File: src/rtl/sort_pkg.sv
// Shared definitions for the selection sort engine.
//  - sort_state_t : FSM state encoding (also driven out on the debug state port)
//  - ORDER_* / CMP_* : meaning of the i_descending / i_signed mode bits
package sort_pkg;

  typedef enum logic [2:0] {
    IDLE  = 3'd0,
    RD_I  = 3'd1,
    LAT_I = 3'd2,
    RD_J  = 3'd3,
    CMP_J = 3'd4,
    WR_I  = 3'd5,
    WR_M  = 3'd6,
    DONE  = 3'd7
  } sort_state_t;

  localparam logic ORDER_ASC    = 1'b0;
  localparam logic ORDER_DESC   = 1'b1;
  localparam logic CMP_UNSIGNED = 1'b0;
  localparam logic CMP_SIGNED   = 1'b1;

endpackage

File: src/rtl/sort_cmp.sv
// Combinational "better" test for the selection sort engine.
// Ports:
//  i_cand       candidate value (just read from RAM)
//  i_best       current best (min for ascending, max for descending)
//  i_signed     1: two's-complement compare, 0: unsigned
//  i_descending 1: strict greater-than wins, 0: strict less-than wins
//  o_better     1 when i_cand must replace i_best
// Equal values never win, so the first occurrence of the extreme is kept.
module sort_cmp
  import sort_pkg::*;
#(
  parameter int SIZE_DATA = 8
) (
  input  logic [SIZE_DATA-1:0] i_cand,
  input  logic [SIZE_DATA-1:0] i_best,
  input  logic                 i_signed,
  input  logic                 i_descending,
  output logic                 o_better
);

  logic lt;
  logic gt;

  always_comb begin
    if (i_signed == CMP_SIGNED) begin
      lt = $signed(i_cand) < $signed(i_best);
      gt = $signed(i_cand) > $signed(i_best);
    end else begin
      lt = i_cand < i_best;
      gt = i_cand > i_best;
    end
    o_better = (i_descending == ORDER_DESC) ? gt : lt;
  end

endmodule

File: src/rtl/selection_sort_engine.sv
// In-place selection sorter mastering a single-port RAM with 1-cycle registered read.
// Ports:
//  i_clk, i_rst_n           clock (rising edge), synchronous active-low reset
//  i_start                  start pulse, sampled only in IDLE
//  i_base_addr, i_num_elems window start address and element count (0..2**SIZE_ADDR)
//  i_descending, i_signed   sort order and compare signedness for the run
//  o_busy, o_done           busy from the cycle after start through DONE; one-cycle done pulse
//  o_swap_cnt               swaps in the last run (saturating), held until the next start
//  o_ram_*                  RAM read/write strobes, address, write data
//  i_ram_rdata              RAM read data, valid the cycle after o_ram_rd_en
//  o_dbg_state              current FSM state
// Handshake: the host raises i_start for one cycle while o_busy is low; the parameters are
// captured on that edge; o_done pulses once when the window is sorted. Starts while busy
// are dropped.
// All outputs are registered: the RAM controls for a state are decoded from the next state
// so that the strobe is on the bus during that state's cycle.
module selection_sort_engine
  import sort_pkg::*;
#(
  parameter int SIZE_ADDR = 8,
  parameter int SIZE_DATA = 8,
  parameter int SIZE_CNT  = 16
) (
  input  logic                 i_clk,
  input  logic                 i_rst_n,
  input  logic                 i_start,
  input  logic [SIZE_ADDR-1:0] i_base_addr,
  input  logic [SIZE_ADDR:0]   i_num_elems,
  input  logic                 i_descending,
  input  logic                 i_signed,
  output logic                 o_busy,
  output logic                 o_done,
  output logic [SIZE_CNT-1:0]  o_swap_cnt,
  output logic                 o_ram_rd_en,
  output logic                 o_ram_wr_en,
  output logic [SIZE_ADDR-1:0] o_ram_addr,
  output logic [SIZE_DATA-1:0] o_ram_wdata,
  input  logic [SIZE_DATA-1:0] i_ram_rdata,
  output logic [2:0]           o_dbg_state
);

  localparam logic [SIZE_ADDR:0]  IDX_ONE = 1;
  localparam logic [SIZE_ADDR:0]  IDX_TWO = 2;
  localparam logic [SIZE_CNT-1:0] CNT_ONE = 1;

  sort_state_t          state_q, state_d;
  logic [SIZE_ADDR-1:0] base_q, base_d;
  logic [SIZE_ADDR:0]   n_q, n_d;
  logic                 desc_q, desc_d;
  logic                 signed_q, signed_d;
  logic [SIZE_ADDR:0]   i_q, i_d;
  logic [SIZE_ADDR:0]   j_q, j_d;
  logic [SIZE_ADDR:0]   min_idx_q, min_idx_d;
  logic [SIZE_DATA-1:0] min_val_q, min_val_d;
  logic [SIZE_DATA-1:0] val_i_q, val_i_d;
  logic [SIZE_CNT-1:0]  swap_cnt_q, swap_cnt_d;
  logic                 busy_q, busy_d;
  logic                 done_q, done_d;
  logic                 rd_en_q, rd_en_d;
  logic                 wr_en_q, wr_en_d;
  logic [SIZE_ADDR-1:0] addr_q, addr_d;
  logic [SIZE_DATA-1:0] wdata_q, wdata_d;

  logic better;
  logic last_pass;

  sort_cmp #(.SIZE_DATA(SIZE_DATA)) u_cmp (
    .i_cand       (i_ram_rdata),
    .i_best       (min_val_q),
    .i_signed     (signed_q),
    .i_descending (desc_q),
    .o_better     (better)
  );

  // i == n-2 is the final outer pass (n >= 2 whenever this is consulted).
  assign last_pass = (i_q == n_q - IDX_TWO);

  always_comb begin
    state_d    = state_q;
    base_d     = base_q;
    n_d        = n_q;
    desc_d     = desc_q;
    signed_d   = signed_q;
    i_d        = i_q;
    j_d        = j_q;
    min_idx_d  = min_idx_q;
    min_val_d  = min_val_q;
    val_i_d    = val_i_q;
    swap_cnt_d = swap_cnt_q;

    unique case (state_q)
      IDLE: begin
        if (i_start) begin
          base_d     = i_base_addr;
          n_d        = i_num_elems;
          desc_d     = i_descending;
          signed_d   = i_signed;
          swap_cnt_d = '0;
          i_d        = '0;
          state_d    = (i_num_elems < IDX_TWO) ? DONE : RD_I;
        end
      end
      RD_I: state_d = LAT_I;
      LAT_I: begin
        val_i_d   = i_ram_rdata;
        min_val_d = i_ram_rdata;
        min_idx_d = i_q;
        j_d       = i_q + IDX_ONE;
        state_d   = RD_J;
      end
      RD_J: state_d = CMP_J;
      CMP_J: begin
        if (better) begin
          min_val_d = i_ram_rdata;
          min_idx_d = j_q;
        end
        if (j_q == n_q - IDX_ONE) begin
          // Decide on the post-compare min_idx so a last-element winner still swaps.
          if (min_idx_d != i_q) begin
            state_d = WR_I;
          end else if (last_pass) begin
            state_d = DONE;
          end else begin
            i_d     = i_q + IDX_ONE;
            state_d = RD_I;
          end
        end else begin
          j_d     = j_q + IDX_ONE;
          state_d = RD_J;
        end
      end
      WR_I: state_d = WR_M;
      WR_M: begin
        if (swap_cnt_q != '1) swap_cnt_d = swap_cnt_q + CNT_ONE;
        if (last_pass) begin
          state_d = DONE;
        end else begin
          i_d     = i_q + IDX_ONE;
          state_d = RD_I;
        end
      end
      DONE: state_d = IDLE;
      default: state_d = IDLE;
    endcase

    // Registered outputs for the cycle spent in state_d.
    busy_d  = (state_d != IDLE);
    done_d  = (state_d == DONE);
    rd_en_d = (state_d == RD_I) || (state_d == RD_J);
    wr_en_d = (state_d == WR_I) || (state_d == WR_M);
    addr_d  = '0;
    wdata_d = '0;
    case (state_d)
      RD_I:    addr_d = base_d + i_d[SIZE_ADDR-1:0];
      RD_J:    addr_d = base_d + j_d[SIZE_ADDR-1:0];
      WR_I: begin
        addr_d  = base_d + i_d[SIZE_ADDR-1:0];
        wdata_d = min_val_d;
      end
      WR_M: begin
        addr_d  = base_d + min_idx_d[SIZE_ADDR-1:0];
        wdata_d = val_i_d;
      end
      default: ;
    endcase
  end

  always_ff @(posedge i_clk) begin
    if (!i_rst_n) begin
      state_q    <= IDLE;
      base_q     <= '0;
      n_q        <= '0;
      desc_q     <= 1'b0;
      signed_q   <= 1'b0;
      i_q        <= '0;
      j_q        <= '0;
      min_idx_q  <= '0;
      min_val_q  <= '0;
      val_i_q    <= '0;
      swap_cnt_q <= '0;
      busy_q     <= 1'b0;
      done_q     <= 1'b0;
      rd_en_q    <= 1'b0;
      wr_en_q    <= 1'b0;
      addr_q     <= '0;
      wdata_q    <= '0;
    end else begin
      state_q    <= state_d;
      base_q     <= base_d;
      n_q        <= n_d;
      desc_q     <= desc_d;
      signed_q   <= signed_d;
      i_q        <= i_d;
      j_q        <= j_d;
      min_idx_q  <= min_idx_d;
      min_val_q  <= min_val_d;
      val_i_q    <= val_i_d;
      swap_cnt_q <= swap_cnt_d;
      busy_q     <= busy_d;
      done_q     <= done_d;
      rd_en_q    <= rd_en_d;
      wr_en_q    <= wr_en_d;
      addr_q     <= addr_d;
      wdata_q    <= wdata_d;
    end
  end

  assign o_busy      = busy_q;
  assign o_done      = done_q;
  assign o_swap_cnt  = swap_cnt_q;
  assign o_ram_rd_en = rd_en_q;
  assign o_ram_wr_en = wr_en_q;
  assign o_ram_addr  = addr_q;
  assign o_ram_wdata = wdata_q;
  assign o_dbg_state = state_q;

endmodule

File: config.mk
export PLATFORM = asap7
export DESIGN_NAME = selection_sort_engine
export DESIGN_NICKNAME = d
export VERILOG_FILES = /design/src/rtl/sort_pkg.sv /design/src/rtl/sort_cmp.sv /design/src/rtl/selection_sort_engine.sv
export SDC_FILE = /design/constraint.sdc
export NUM_CORES = 1
export LEC_CHECK = 0
export BUFFER_PORTS_ARGS = -buffer_cell BUFx4_ASAP7_75t_R
export CAP_MARGIN = 15
export CORE_MARGIN = 1
export CORE_UTILIZATION = 55
export CORNER = TC
export CTS_CLUSTER_DIAMETER = 10
export CTS_CLUSTER_SIZE = 24
export DETAILED_ROUTE_END_ITERATION = 8
export PLACE_DENSITY = 0.79
export SETUP_SLACK_MARGIN = 50.0
export SYNTH_ARGS = -nofsm -noshare
export SYNTH_HDL_FRONTEND = slang
export SYNTH_SLANG_ARGS = --single-unit
File: constraint.sdc
# times in ps, capacitances in fF
create_clock -name i_clk -period 930 [get_ports i_clk]
set_clock_uncertainty 15 [all_clocks]
set_input_delay 232.5 -clock i_clk [delete_from_list [all_inputs] [get_ports i_clk]]
set_output_delay 232.5 -clock i_clk [all_outputs]
set_load 1 [all_outputs]
# Word-level counts from Yosys, hierarchy flattened
# Index checks and enable logic that the tools add are counted.
# classes
magnitude_cmp,5
div,0
bitwise_logic,0
muxes,29
n_mul,0
reduce_logical,12
addsub,8
n_eq_ne,21
n_shift,0
# ops
cell,n
$mux 9,7
$pmux 9 s2,2
$mux 16,2
$mux 8,4
$pmux 16 s2,1
$pmux 8 s2,2
$pmux 9 s3,1
$add 8x8->8,3
$pmux 3 s8,1
$pmux 8 s3,1
$eq 3x3->1 const B,7
$add 9x1->9 const B,2
$eq 9x9->1,2
$add 16x1->16 const B,1
$gt 8x8->1,2
$lt 8x8->1,2
$ne 16x16->1 const B,1
$mux 3,5
$ne 2x2->1 const B,5
$eq 3x2->1 const B,3
$lt 9x2->1 const B,1
$ne 9x9->1,1
$sub 9x1->9 const B,1
$sub 9x2->9 const B,1
other kinds (10),17
# word_totals
elab_cells,95
mem_bits_rw,0
latchBits,0
memories,0
ff_bits,101
mem_bits_ro,0

# Longest topological paths before layout
# Gate-level depths: netlist of the first run.
# logic_depth
word_depth,12
ltp_mapped,21

# Modules after synthesis
# Synthesis of the first run repeated with hierarchy kept, for this count alone.
# unflattened
hier_cells,842
area_unflattened_um2,104.189
# modules_own_cells
mod,instances,cells_per_inst,area_each_um2
selection_sort_engine,1,805,100.135
sort_cmp,1,37,4.053

# Worst setup path before layout of the first run
# Ideal clock, no wire load.
# synth_path
path_kind,input -> register
start,input i_ram_rdata[2]
end,register addr_q[6] (netlist: o_ram_addr[6])
setup_time_ps,20.8
cell_stages,20
n_path_buf,2
arrival_ps,812.3
path_slack_ps,81.9
path_cell_list,XOR2x2 -> OA211x2 -> OA21x2 -> OA21x2 -> BUFx6f -> OR4x1 -> AO22x2 -> OR3x2 -> OR4x1 -> BUFx6f -> AND2x4 -> OA211x2 -> AOI211x1 -> NOR2x1 -> FAx1 -> AO21x1 -> AOI221x1 -> OR4x1 -> AO21x1 -> OAI21x1
# synth_between
elab_chain_cells,12
word_cells_on_any_way,25
# synth_lines
item,line,text
start: declaration,selection_sort_engine.sv:38,"input logic [SIZE_DATA-1:0] i_ram_rdata,"
$lt 8x8->1 (tied with other cells),sort_cmp.sv:29,lt = i_cand < i_best;
$mux 1,sort_cmp.sv:25,if (i_signed == CMP_SIGNED) begin
$mux 1 (*),sort_cmp.sv:32,o_better = (i_descending == ORDER_DESC) ? gt : lt;
$mux 9 (*),selection_sort_engine.sv:113,if (better) begin
$mux 9 (*),selection_sort_engine.sv:91,unique case (state_q)
"parallel branches: the longest is 6 deep, another holds $add 8x8->8",n/a,
$pmux 8 s3 (*),selection_sort_engine.sv:153,case (state_d)
end signal: assignment,selection_sort_engine.sv:203,addr_q <= addr_d;
end: declaration,selection_sort_engine.sv:61,"logic [SIZE_ADDR-1:0] addr_q, addr_d;"
# Every way passes the cells marked *. The select of a mux whose other input is x is not followed.
# A chain may end at the register's enable or synchronous reset.

# Worst setup path in the final report of the first run
# layout_path
start,input i_ram_rdata[7]
end,register addr_q[6] (netlist: o_ram_addr[6])
# The elaborated chain is that of the path after synthesis.

==> results.ini, run 1 <==
[synth]
synth_cell_types=46
syn_area_per_cell_um2=0.124
yosys_warnings=1
dominantRegCellSynth=DFFHQNx1
ys_ff_latch=101
synth_common_cells=101 x DFFHQNx1, 86 x INVx1, 68 x AND2x2, 63 x NAND2x1, 56 x AO21x1
syn-instance-count=834
ys_async_sr_fraction=0
yosysTopAreaCell=DFFHQNx1
synth_nets=865
synthTopCellsByArea=DFFHQNx1 29%, XNOR2x2 6.2%, AND2x2 5.8%, NAND2x1 5.4%, AO21x1 4.8%
yosysTopAreaCellShare=0.286
syn_area_um2=103
ys_seq_area_frac=0.286
yosysMostFrequentCell=DFFHQNx1

[power_and_ir_drop]
p_leak_nw=107
switching_share=0.358
ir_worst_vdd_v=0.000968
internal_power_mw=0.210
power_mw=0.327
pwr-share-clk=0.248
powerDensity_mw_per_mm2=2900
p_sw_mw=0.117
power_frac_comb=0.312
seqPwrFrac=0.440

[clock_tree]
cts_tree=done
cts_root_buffer=BUFx4
clock_path_buffers=2
numCtsBuffers=9
htree_levels=3
clk_latency_ps=74
cts_hold_buffers=0
cts_setup_buffers=0
clock-sinks=101
cts_resized=0
clk_pin_slew_ps=35

[critical_path]
cp_max_fo=9
startpoint_type=primary input
end_kind=flip-flop
crit_chain=BUFx4, XOR2x1, OR2x2, XNOR2x2, AND3x1, OR4x1, AO22x2, OR3x2, OR4x1, AND2x4, OA211x2, AOI211x1, NOR2x1, FAx1, AO21x1, AOI221x1, OR4x1, AO21x1, OAI21x1
worst_path_most_repeated_cell=OR4x1
crit_arrival_ps=869
crit_slowest_cell=OR4x1
cp_data_required_time_ps=973
max_stage_delay_ps=64
criticalPathCategory=primary input to flip-flop

[cells_and_area]
n_antenna_cell=0
drive_above_1_share=0.385
fin_nets=902
area_growth_pct=9.21

[timing]
tightest_slew_ps=244
setup_viol=0
slew-limit-headroom=0.236
hold_violations=0
slew_viol_final=0
rsz0062_at_grt=no
post-route-period-util=0.887
fin_crit_ps=825
fmax_mhz=1210
setup_tns_ps=0

[placement]
dp_hpwl_mm=1.68
place_congestion=0.631
io_buffer_count=68

[grt]
track_usage=0.112
grt_max_degree=68
first_global_vias=7084
use_m3=0.224
grt_pass1_wl_mm=3.51
use_m2=0.252
grt.busiest_layer=M2
grt_overflow=0
use_m4=0.0343

[floorplanning]
start_util=0.561
row_count=50
core-area_um2=184
dieHeight_um=15.7
die_area_um2=246
die_x_um=15.7
ios=69

[detailed_routing]
drcViolationCount=0
vias=7790
wl_per_cell_um=2.32
drtAntennaViolNets=0
wl_mm=2.27
vias_per_cell=7.98
drt_iter0_markers=197
dr.pass1.iters=6

[hold_path]
hold_path.class=flip-flop to flip-flop

[flow_run]
drv_cap=0

[status]
status=finished clean

worst max-delay path: cells and delay by family:
family / cells / cell delay, ps
adder cells (fa/ha/maj): 1 / 31
AO/OA/AOI/OAI: 7 / 180
AND/OR/NAND/NOR: 8 / 331
buffers and inverters: 1 / 24
XOR/XNOR: 2 / 64
state kept, by name, indices dropped and copies added (netlist names):
signal / cells
base_q: 8
desc_q: 1
i_q: 9
j_q: 9
min_idx_q: 9
min_val_q: 8
n_q: 9
o_busy: 1
o_dbg_state: 3
o_done: 1
o_ram_addr: 8
o_ram_rd_en: 1
o_ram_wdata: 8
o_ram_wr_en: 1
o_swap_cnt: 16
signed_q: 1
val_i_q: 8
layout by cell type, fill, tap and decap left out, types with 3 or more instances in the layout:
cell | netlist | routed
OA21x2 | 25 | 25
OR4x1 | 10 | 10
XNOR2x2 | 40 | 40
XOR2x2 | 14 | 14
OA31x2 | 7 | 7
NOR2x1 | 42 | 42
AND5x1 | 4 | 4
AO22x1 | 6 | 6
NAND3x1 | 7 | 7
BUFx4 | 0 | 77
DFFHQNx1 | 101 | 101
INVx1 | 86 | 86
AOI21x1 | 9 | 9
OR3x1 | 31 | 31
AND4x1 | 17 | 17
AO31x2 | 4 | 4
AO32x1 | 16 | 16
BUFx3 | 4 | 7
OA211x2 | 33 | 33
MAJx2 | 4 | 4
AO221x1 | 5 | 5
AND3x1 | 27 | 27
AND2x2 | 68 | 68
OA22x2 | 11 | 11
CKINVDCx10 | 0 | 3
AOI211x1 | 3 | 3
AOI221x1 | 3 | 3
OAI21x1 | 30 | 30
OA222x2 | 4 | 4
OR5x1 | 12 | 12
AO21x1 | 56 | 56
AOI22x1 | 3 | 3
OR2x2 | 26 | 26
NAND2x1 | 63 | 63
OAI22x1 | 3 | 3
power by group through the flow:
stage	Sequential (mW)	Clock (mW)	Combinational [mW]
2_1_floorplan	0.146	0	0.0904
3_3_place_gp	0.150	0	0.0999
3_5_place_dp	0.150	0	0.101
4_1_cts	0.144	0.0815	0.101
5_1_grt	0.144	0.0851	0.106
6_report	0.144	0.0811	0.102
logic make-up after synthesis:
group,after synthesis,share of synthesized area
simple gates,312,0.282
compound gates,225,0.263
fa+ha+maj,5,0.00708
xor+xnor,56,0.0875
flops,101,0.286
buf+inv,135,0.0739
layout make-up:
class | count | area [um^2]
multi-input cells | 598 | 65.9
clock buffers | 9 | 0.919
fillers | 975 | 71.2
inverters | 86 | 3.76
flip-flops and latches | 101 | 29.5
clock inverters | 7 | 1.95
repair buffers | 75 | 7.55
well taps | 100 | 2.92
per-layer routing:
layer | part of all wire | vias up | wire, um
M1 | - | 2981 | -
M2 | 0.36 | 4170 | 810
M3 | 0.48 | 550 | 1090
M4 | 0.12 | 87 | 267
M5 | 0.043 | 2 | 97
M6 | 0 | 0 | 0
M7 | 0 | - | 0
metrics by stage:
stage                     hold WS, ps  instance area (um^2)  utilization  setup WS (ps)  instances
after global placement           55.4                   110        0.597           39.0        960
after global routing             56.2                   112        0.612           89.9        976
after detailed placement         55.6                   110        0.597           33.6        960
after floorplan                  51.8                   103            -           81.9        834
final                            54.1                   112        0.612            105        976
after CTS                        54.3                   112        0.612            111        976
path summary, 6_finish.rpt:
| path | start | to | slack [ps] | cells after the start |
|---|---|---|---|---|
| min | o_swap_cnt[5] | o_swap_cnt[5] | 54 | 2 |
| max reg2reg | n_q[0] | o_ram_addr[4] | 164 | 19 |
| max | i_ram_rdata[7] | o_ram_addr[6] | 105 | 19 |
| min reg2reg | o_swap_cnt[5] | o_swap_cnt[5] | 54 | 2 |
Power figures use the tool's default switching activity.
==> run 2: changes to the inputs <==
==> constraint.sdc (replaced) <==
# times in ps, capacitances in fF
create_clock -name i_clk -period 930 [get_ports i_clk]
set_clock_uncertainty 15 [all_clocks]
set_input_delay 46.5 -clock i_clk [delete_from_list [all_inputs] [get_ports i_clk]]
set_output_delay 46.5 -clock i_clk [all_outputs]
set_load 1 [all_outputs]
==> run 2 against run 1 <==
Compared with the run above:
- critical path depth shrank 1
- sequential share of layout area shrank 0.10 points
- critical endpoint is now o_ram_addr[4]
- largest cell class unchanged
- total power grew 1.5%
==> results.ini, run 2 (same netlist as run 1, synthesis figures left out) <==
[status]
status=finished clean

[clock_tree]
clock_path_buffers=2  ; unchanged
cts_tree=done
clk_pin_slew_ps=35  ; about the same
htree_levels=3  ; unchanged
cts_setup_buffers=0  ; unchanged
clk_latency_ps=71  ; -3 ps
cts_resized=0  ; unchanged
cts_root_buffer=BUFx4
clock-sinks=101  ; unchanged
numCtsBuffers=9  ; unchanged

[timing]
setup_viol=0  ; unchanged
fin_crit_ps=771  ; -54.0 ps
hold_ws_ps=6.77  ; -47.4 ps
slew-limit-headroom=0.238  ; +0.00149
slew_viol_final=0  ; unchanged
fin_ws_ps=159  ; +54.0 ps
fmax_mhz=1300  ; +7.0%
rsz0062_at_grt=no
hold_violations=0  ; unchanged
setup_tns_ps=0  ; unchanged
tightest_slew_ps=244  ; -0.478 ps
post-route-period-util=0.829  ; -0.0581

[placement]
io_buffer_count=68  ; unchanged
dp_hpwl_mm=1.68  ; -0.19%
place_area_um2=109  ; -0.40%
dpl_worst_slack_ps=164  ; +130 ps
place_congestion=0.647  ; +2.6%
post-place-cells=955  ; -0.52%

[floorplanning]
die_area_um2=246  ; unchanged
dieHeight_um=15.7  ; unchanged
core-area_um2=184  ; unchanged
ios=69  ; unchanged
start_util=0.561  ; unchanged
row_count=50  ; unchanged
die_x_um=15.7  ; unchanged

[detailed_routing]
drcViolationCount=0  ; unchanged
wl_m3_mm=1.04  ; -4.2%
dr.pass1.iters=4  ; -2
drt_iter0_markers=191  ; -3.0%
vias=7749  ; -0.53%
vias_per_cell=7.87  ; -1.4%
top_layer=M6
wl_mm=2.23  ; -1.6%
wl_m4_um=266  ; -0.37%
m2_length_um=808  ; -0.25%
drtAntennaViolNets=0  ; unchanged
wl_per_cell_um=2.26  ; -2.5%

[cells_and_area]
largest_reg_flops=16  ; unchanged
finalNonFillerCells=985  ; +0.92%
mostFrequentLayoutCell=DFFHQNx1
area_growth_pct=9.64
n_antenna_cell=0  ; unchanged
layout_common_cells=101 x DFFHQNx1, 86 x INVx1, 77 x BUFx4
design_area_um2=113  ; +0.39%
drive_above_1_share=0.391  ; +0.00626
fin_nets=911  ; +1.0%

[critical_path]
ff2ff_path_depth=18  ; -1
cp_max_fo=16  ; +7
end_kind=flip-flop
cp_data_required_time_ps=975  ; +2 ps
r2r_slack_ps=159  ; -5 ps
criticalPathCategory=flip-flop to flip-flop
crit_arrival_ps=816  ; -52 ps
startpoint_type=flip-flop

[power_and_ir_drop]
powerDensity_mw_per_mm2=2940  ; +1.1%
ir_worst_vdd_v=0.00104  ; +7.5%
p_leak_nw=108  ; +0.69%

[hold_path]
hold_path.class=primary input to flip-flop
min_path_cells=3  ; +1

[grt]
grt_max_degree=68  ; unchanged
grt_pass1_wl_mm=3.46  ; -1.5%
track_usage=0.110  ; -0.00263
grt_overflow=0  ; unchanged
first_global_vias=7024  ; -0.85%

[flow_run]
drv_cap=0  ; unchanged

run 2: critical path, cell delays in order (launching register included):
cell and delay (ps):
DFFHQNx1 94, AND3x1 54, XNOR2x2 41, OR5x1 41, OR5x1 90, AND2x2 44
NOR2x1 31, OA211x2 39, AND2x2 32, AND2x4 34, OA211x2 35, AOI211x1 19
NOR2x1 23, FAx1 26, AO21x1 32, AO22x1 32, OA21x2 22, XOR2x2 32
AND2x2 19
run 2: timing repair:
item	CTS	global route
hold buffers	14	0
endpoints found under the setup margin	0	0
hold endpoints to repair	14	0
run 2: area by class of cell:
cell class / count / area, um^2
clock inverter: 6 / 1.37
sequential: 101 / 29.5
tap: 100 / 2.92
clock buffer: 10 / 1.36
timing repair buffer: 84 / 8.14
multi-input combinational: 598 / 65.9
inverter: 86 / 3.76
fill: 950 / 70.8
run 2: path summary, 6_finish.rpt:
kind,from,end
setup / recovery,n_q[0],o_ram_addr[4]
setup reg to reg,n_q[0],o_ram_addr[4]
hold reg to reg,o_swap_cnt[11],o_swap_cnt[11]
hold / removal,i_base_addr[7],base_q[7]
run 2: power by group:
group / internal, mW / switching, mW
Clock: 0.0342 / 0.0530
Combinational: 0.0471 / 0.0537
Sequential: 0.136 / 0.00742
Total: 0.217 / 0.114
run 2: stage by stage:
stage	total power [mW]	utilization
5_1_grt	0.340	0.615
4_1_cts	0.331	0.615
6_report	0.332	0.615
2_1_floorplan	0.236	-
3_5_place_dp	0.248	0.594
3_3_place_gp	0.247	0.594
run 2: layer usage:
layer	global-route usage	vias to the layer above
M3	0.215	550
M1	-	2999
M2	0.248	4104
M5	0.0392	3
M4	0.0311	93
M7	0	-
M6	0	0
==> run 3: changes to the inputs <==
==> constraint.sdc (replaced) <==
# times in ps, capacitances in fF
create_clock -name i_clk -period 790 [get_ports i_clk]
set_clock_uncertainty 15 [all_clocks]
set_input_delay 39.5 -clock i_clk [delete_from_list [all_inputs] [get_ports i_clk]]
set_output_delay 39.5 -clock i_clk [all_outputs]
set_load 1 [all_outputs]
==> run 3 against run 2 <==
Compared with the run above:
- clock power is 8.7% higher
- count of clock-buffer cells in the layout is 1 lower
- total power is 15% higher
- sequential share of layout area is 0.34 points lower
- first-iteration DRC count is 16% higher
- largest cell class unchanged
- largest power group unchanged
==> results.ini, run 3 (same netlist as run 1, synthesis figures left out) <==
[status]
status=finished clean

[placement]
place_area_um2=110  ; +0.88%
io_buffer_count=68  ; unchanged
place_congestion=0.636  ; -1.7%
dp_hpwl_mm=1.74  ; +3.7%

[detailed_routing]
wl_m4_um=292  ; +9.8%
drtAntennaViolNets=0  ; unchanged
wl_m3_mm=1.12  ; +7.4%
m2_length_um=806  ; -0.25%
vias_per_cell=7.90  ; +0.47%
wl_mm=2.31  ; +3.7%
vias=7904  ; +2.0%
dr.pass1.iters=4  ; unchanged
drcViolationCount=0  ; unchanged
wl_per_cell_um=2.31  ; +2.2%
drt_iter0_markers=222  ; +16%

[power_and_ir_drop]
ir_worst_vdd_v=0.00110  ; +6.1%
seqPwrFrac=0.442  ; +0.009
switching_share=0.358  ; +0.0136
powerDensity_mw_per_mm2=3340  ; +14%
pwr-share-clk=0.247  ; -0.016
internal_power_mw=0.246  ; +13%
power_frac_comb=0.310  ; +0.006
p_leak_nw=110  ; +2.3%
p_sw_mw=0.137  ; +20%

[timing]
tightest_slew_ps=166  ; -78.0 ps
slew_viol_final=0  ; unchanged
slew-limit-headroom=0.481  ; +0.244
hold_ws_ps=2.12  ; -4.65 ps
fin_crit_ps=719  ; -52.7 ps
rsz0062_at_grt=no
hold_violations=0  ; unchanged
setup_viol=0  ; unchanged
fmax_mhz=1390  ; +7.3%
post-route-period-util=0.910  ; +0.0803
setup_tns_ps=0  ; unchanged

[critical_path]
r2r_slack_ps=71  ; -87 ps
end_kind=flip-flop
r2r_start=min_val_q[3]
r2r_end=o_ram_addr[6]
criticalPathCategory=flip-flop to flip-flop
crit_arrival_ps=762  ; -54 ps
startpoint_type=flip-flop
cp_data_required_time_ps=834  ; -142 ps
ff2ff_path_depth=18  ; unchanged
cp_max_fo=16  ; unchanged

[floorplanning]
dieHeight_um=15.7  ; unchanged
core-area_um2=184  ; unchanged
die_area_um2=246  ; unchanged
row_count=50  ; unchanged
ios=69  ; unchanged
die_x_um=15.7  ; unchanged
start_util=0.561  ; unchanged

[cells_and_area]
n_antenna_cell=0  ; unchanged
layout_common_cells=101 x DFFHQNx1, 86 x INVx1, 77 x BUFx4
area_growth_pct=11.1
largest_reg_flops=16  ; unchanged
mostFrequentLayoutCell=DFFHQNx1
fin_nets=926  ; +1.6%
drive_above_1_share=0.404  ; +0.0135
design_area_um2=114  ; +1.3%

[clock_tree]
clock_path_buffers=2  ; unchanged
clock-sinks=101  ; unchanged
cts_tree=done
clk_latency_ps=71  ; about the same
numCtsBuffers=9  ; unchanged
clk_pin_slew_ps=37  ; +3 ps
htree_levels=3  ; unchanged
cts_root_buffer=BUFx4

[grt]
track_usage=0.114  ; +0.00432
grt_pass1_wl_mm=3.55  ; +2.6%
grt_max_degree=68  ; unchanged
grt_overflow=0  ; unchanged
first_global_vias=7072  ; +0.68%

[hold_path]
holdPathEnd=base_q[2]
min_path_cells=4  ; +1
hold_path.class=primary input to flip-flop
hold_start=i_base_addr[2]

[flow_run]
drv_cap=0  ; unchanged

==> run 3: cell count changes in the layout (fill, tap and decap cells not counted), moves of 2 or more <==
cell / before / now
BUFx2: 14 / 16
BUFx3: 2 / 15
CKINVDCx10: 1 / 3
INVx5: 2 / 0
INVx6: 0 / 2
==> run 3: metrics by stage <==
stage	power [mW]	setup slack (ps)	util	instances
after floorplan	0.278	109	-	834
after detailed placement	0.292	59.4	0.600	966
after global routing	0.393	51.5	0.623	1000
after CTS	0.382	58.5	0.622	998
final	0.383	71.4	0.623	1000
after global placement	0.291	70.0	0.600	966
==> run 3: worst max path at each step <==
stage	startpoint	endpoint	depth (start not counted)
3_5_place_dp	min_val_q[3]	o_ram_addr[6]	18
6_report	min_val_q[3]	o_ram_addr[6]	18
5_1_grt	min_val_q[3]	o_ram_addr[6]	18
2_1_floorplan	min_val_q[3]	o_ram_addr[6]	20
4_1_cts	min_val_q[3]	o_ram_addr[6]	18
3_3_place_gp	min_val_q[3]	o_ram_addr[6]	18
==> run 3: final cells by class <==
class	instances	area, um^2
Clock buffer	9	0.919
Fill cell	946	69.3
Tap cell	100	2.92
Timing Repair Buffer	99	9.42
Multi-Input combinational cell	598	66.0
Clock inverter	7	1.95
Inverter	86	3.76
Sequential cell	101	29.5
==> run 3: repair_timing <==
action	CTS	global route
hold endpoints to repair	19	0
setup endpoints to repair	0	2
hold buffers	16	0
resized for setup	0	3
setup buffers	0	2
==> run 3: critical path: stages (launching register included) <==
cell and delay [ps]:
DFFHQNx1 69, XOR2x2 35, OA211x2 39, OA21x2 27, OA21x2 39, OR4x1 49, AO22x2 33, OR3x2 46
OR4x2 56, AND2x4 34, OA211x2 47, AOI211x1 28, NOR2x1 25, FAx1 33, AO21x1 28, AOI221x1 16
OR4x1 46, AO21x1 27, OAI21x1 8
==> run 3: routing by layer <==
metal	vias to the layer above	GRT usage	share of wire
M2	4219	0.257	0.35
M3	570	0.229	0.48
M6	0	0	0
M5	0	0.0327	0.040
M4	86	0.0329	0.13
M7	-	0	0
M1	3029	-	-
==> run 3: power by group through the flow <==
stage / combinational (mW) / clock (mW) / sequential [mW]
after CTS: 0.117 / 0.0958 / 0.169
after floorplan: 0.106 / 0 / 0.171
final: 0.119 / 0.0947 / 0.169
after global placement: 0.115 / 0 / 0.176
after detailed placement: 0.116 / 0 / 0.176
after global routing: 0.123 / 0.100 / 0.170
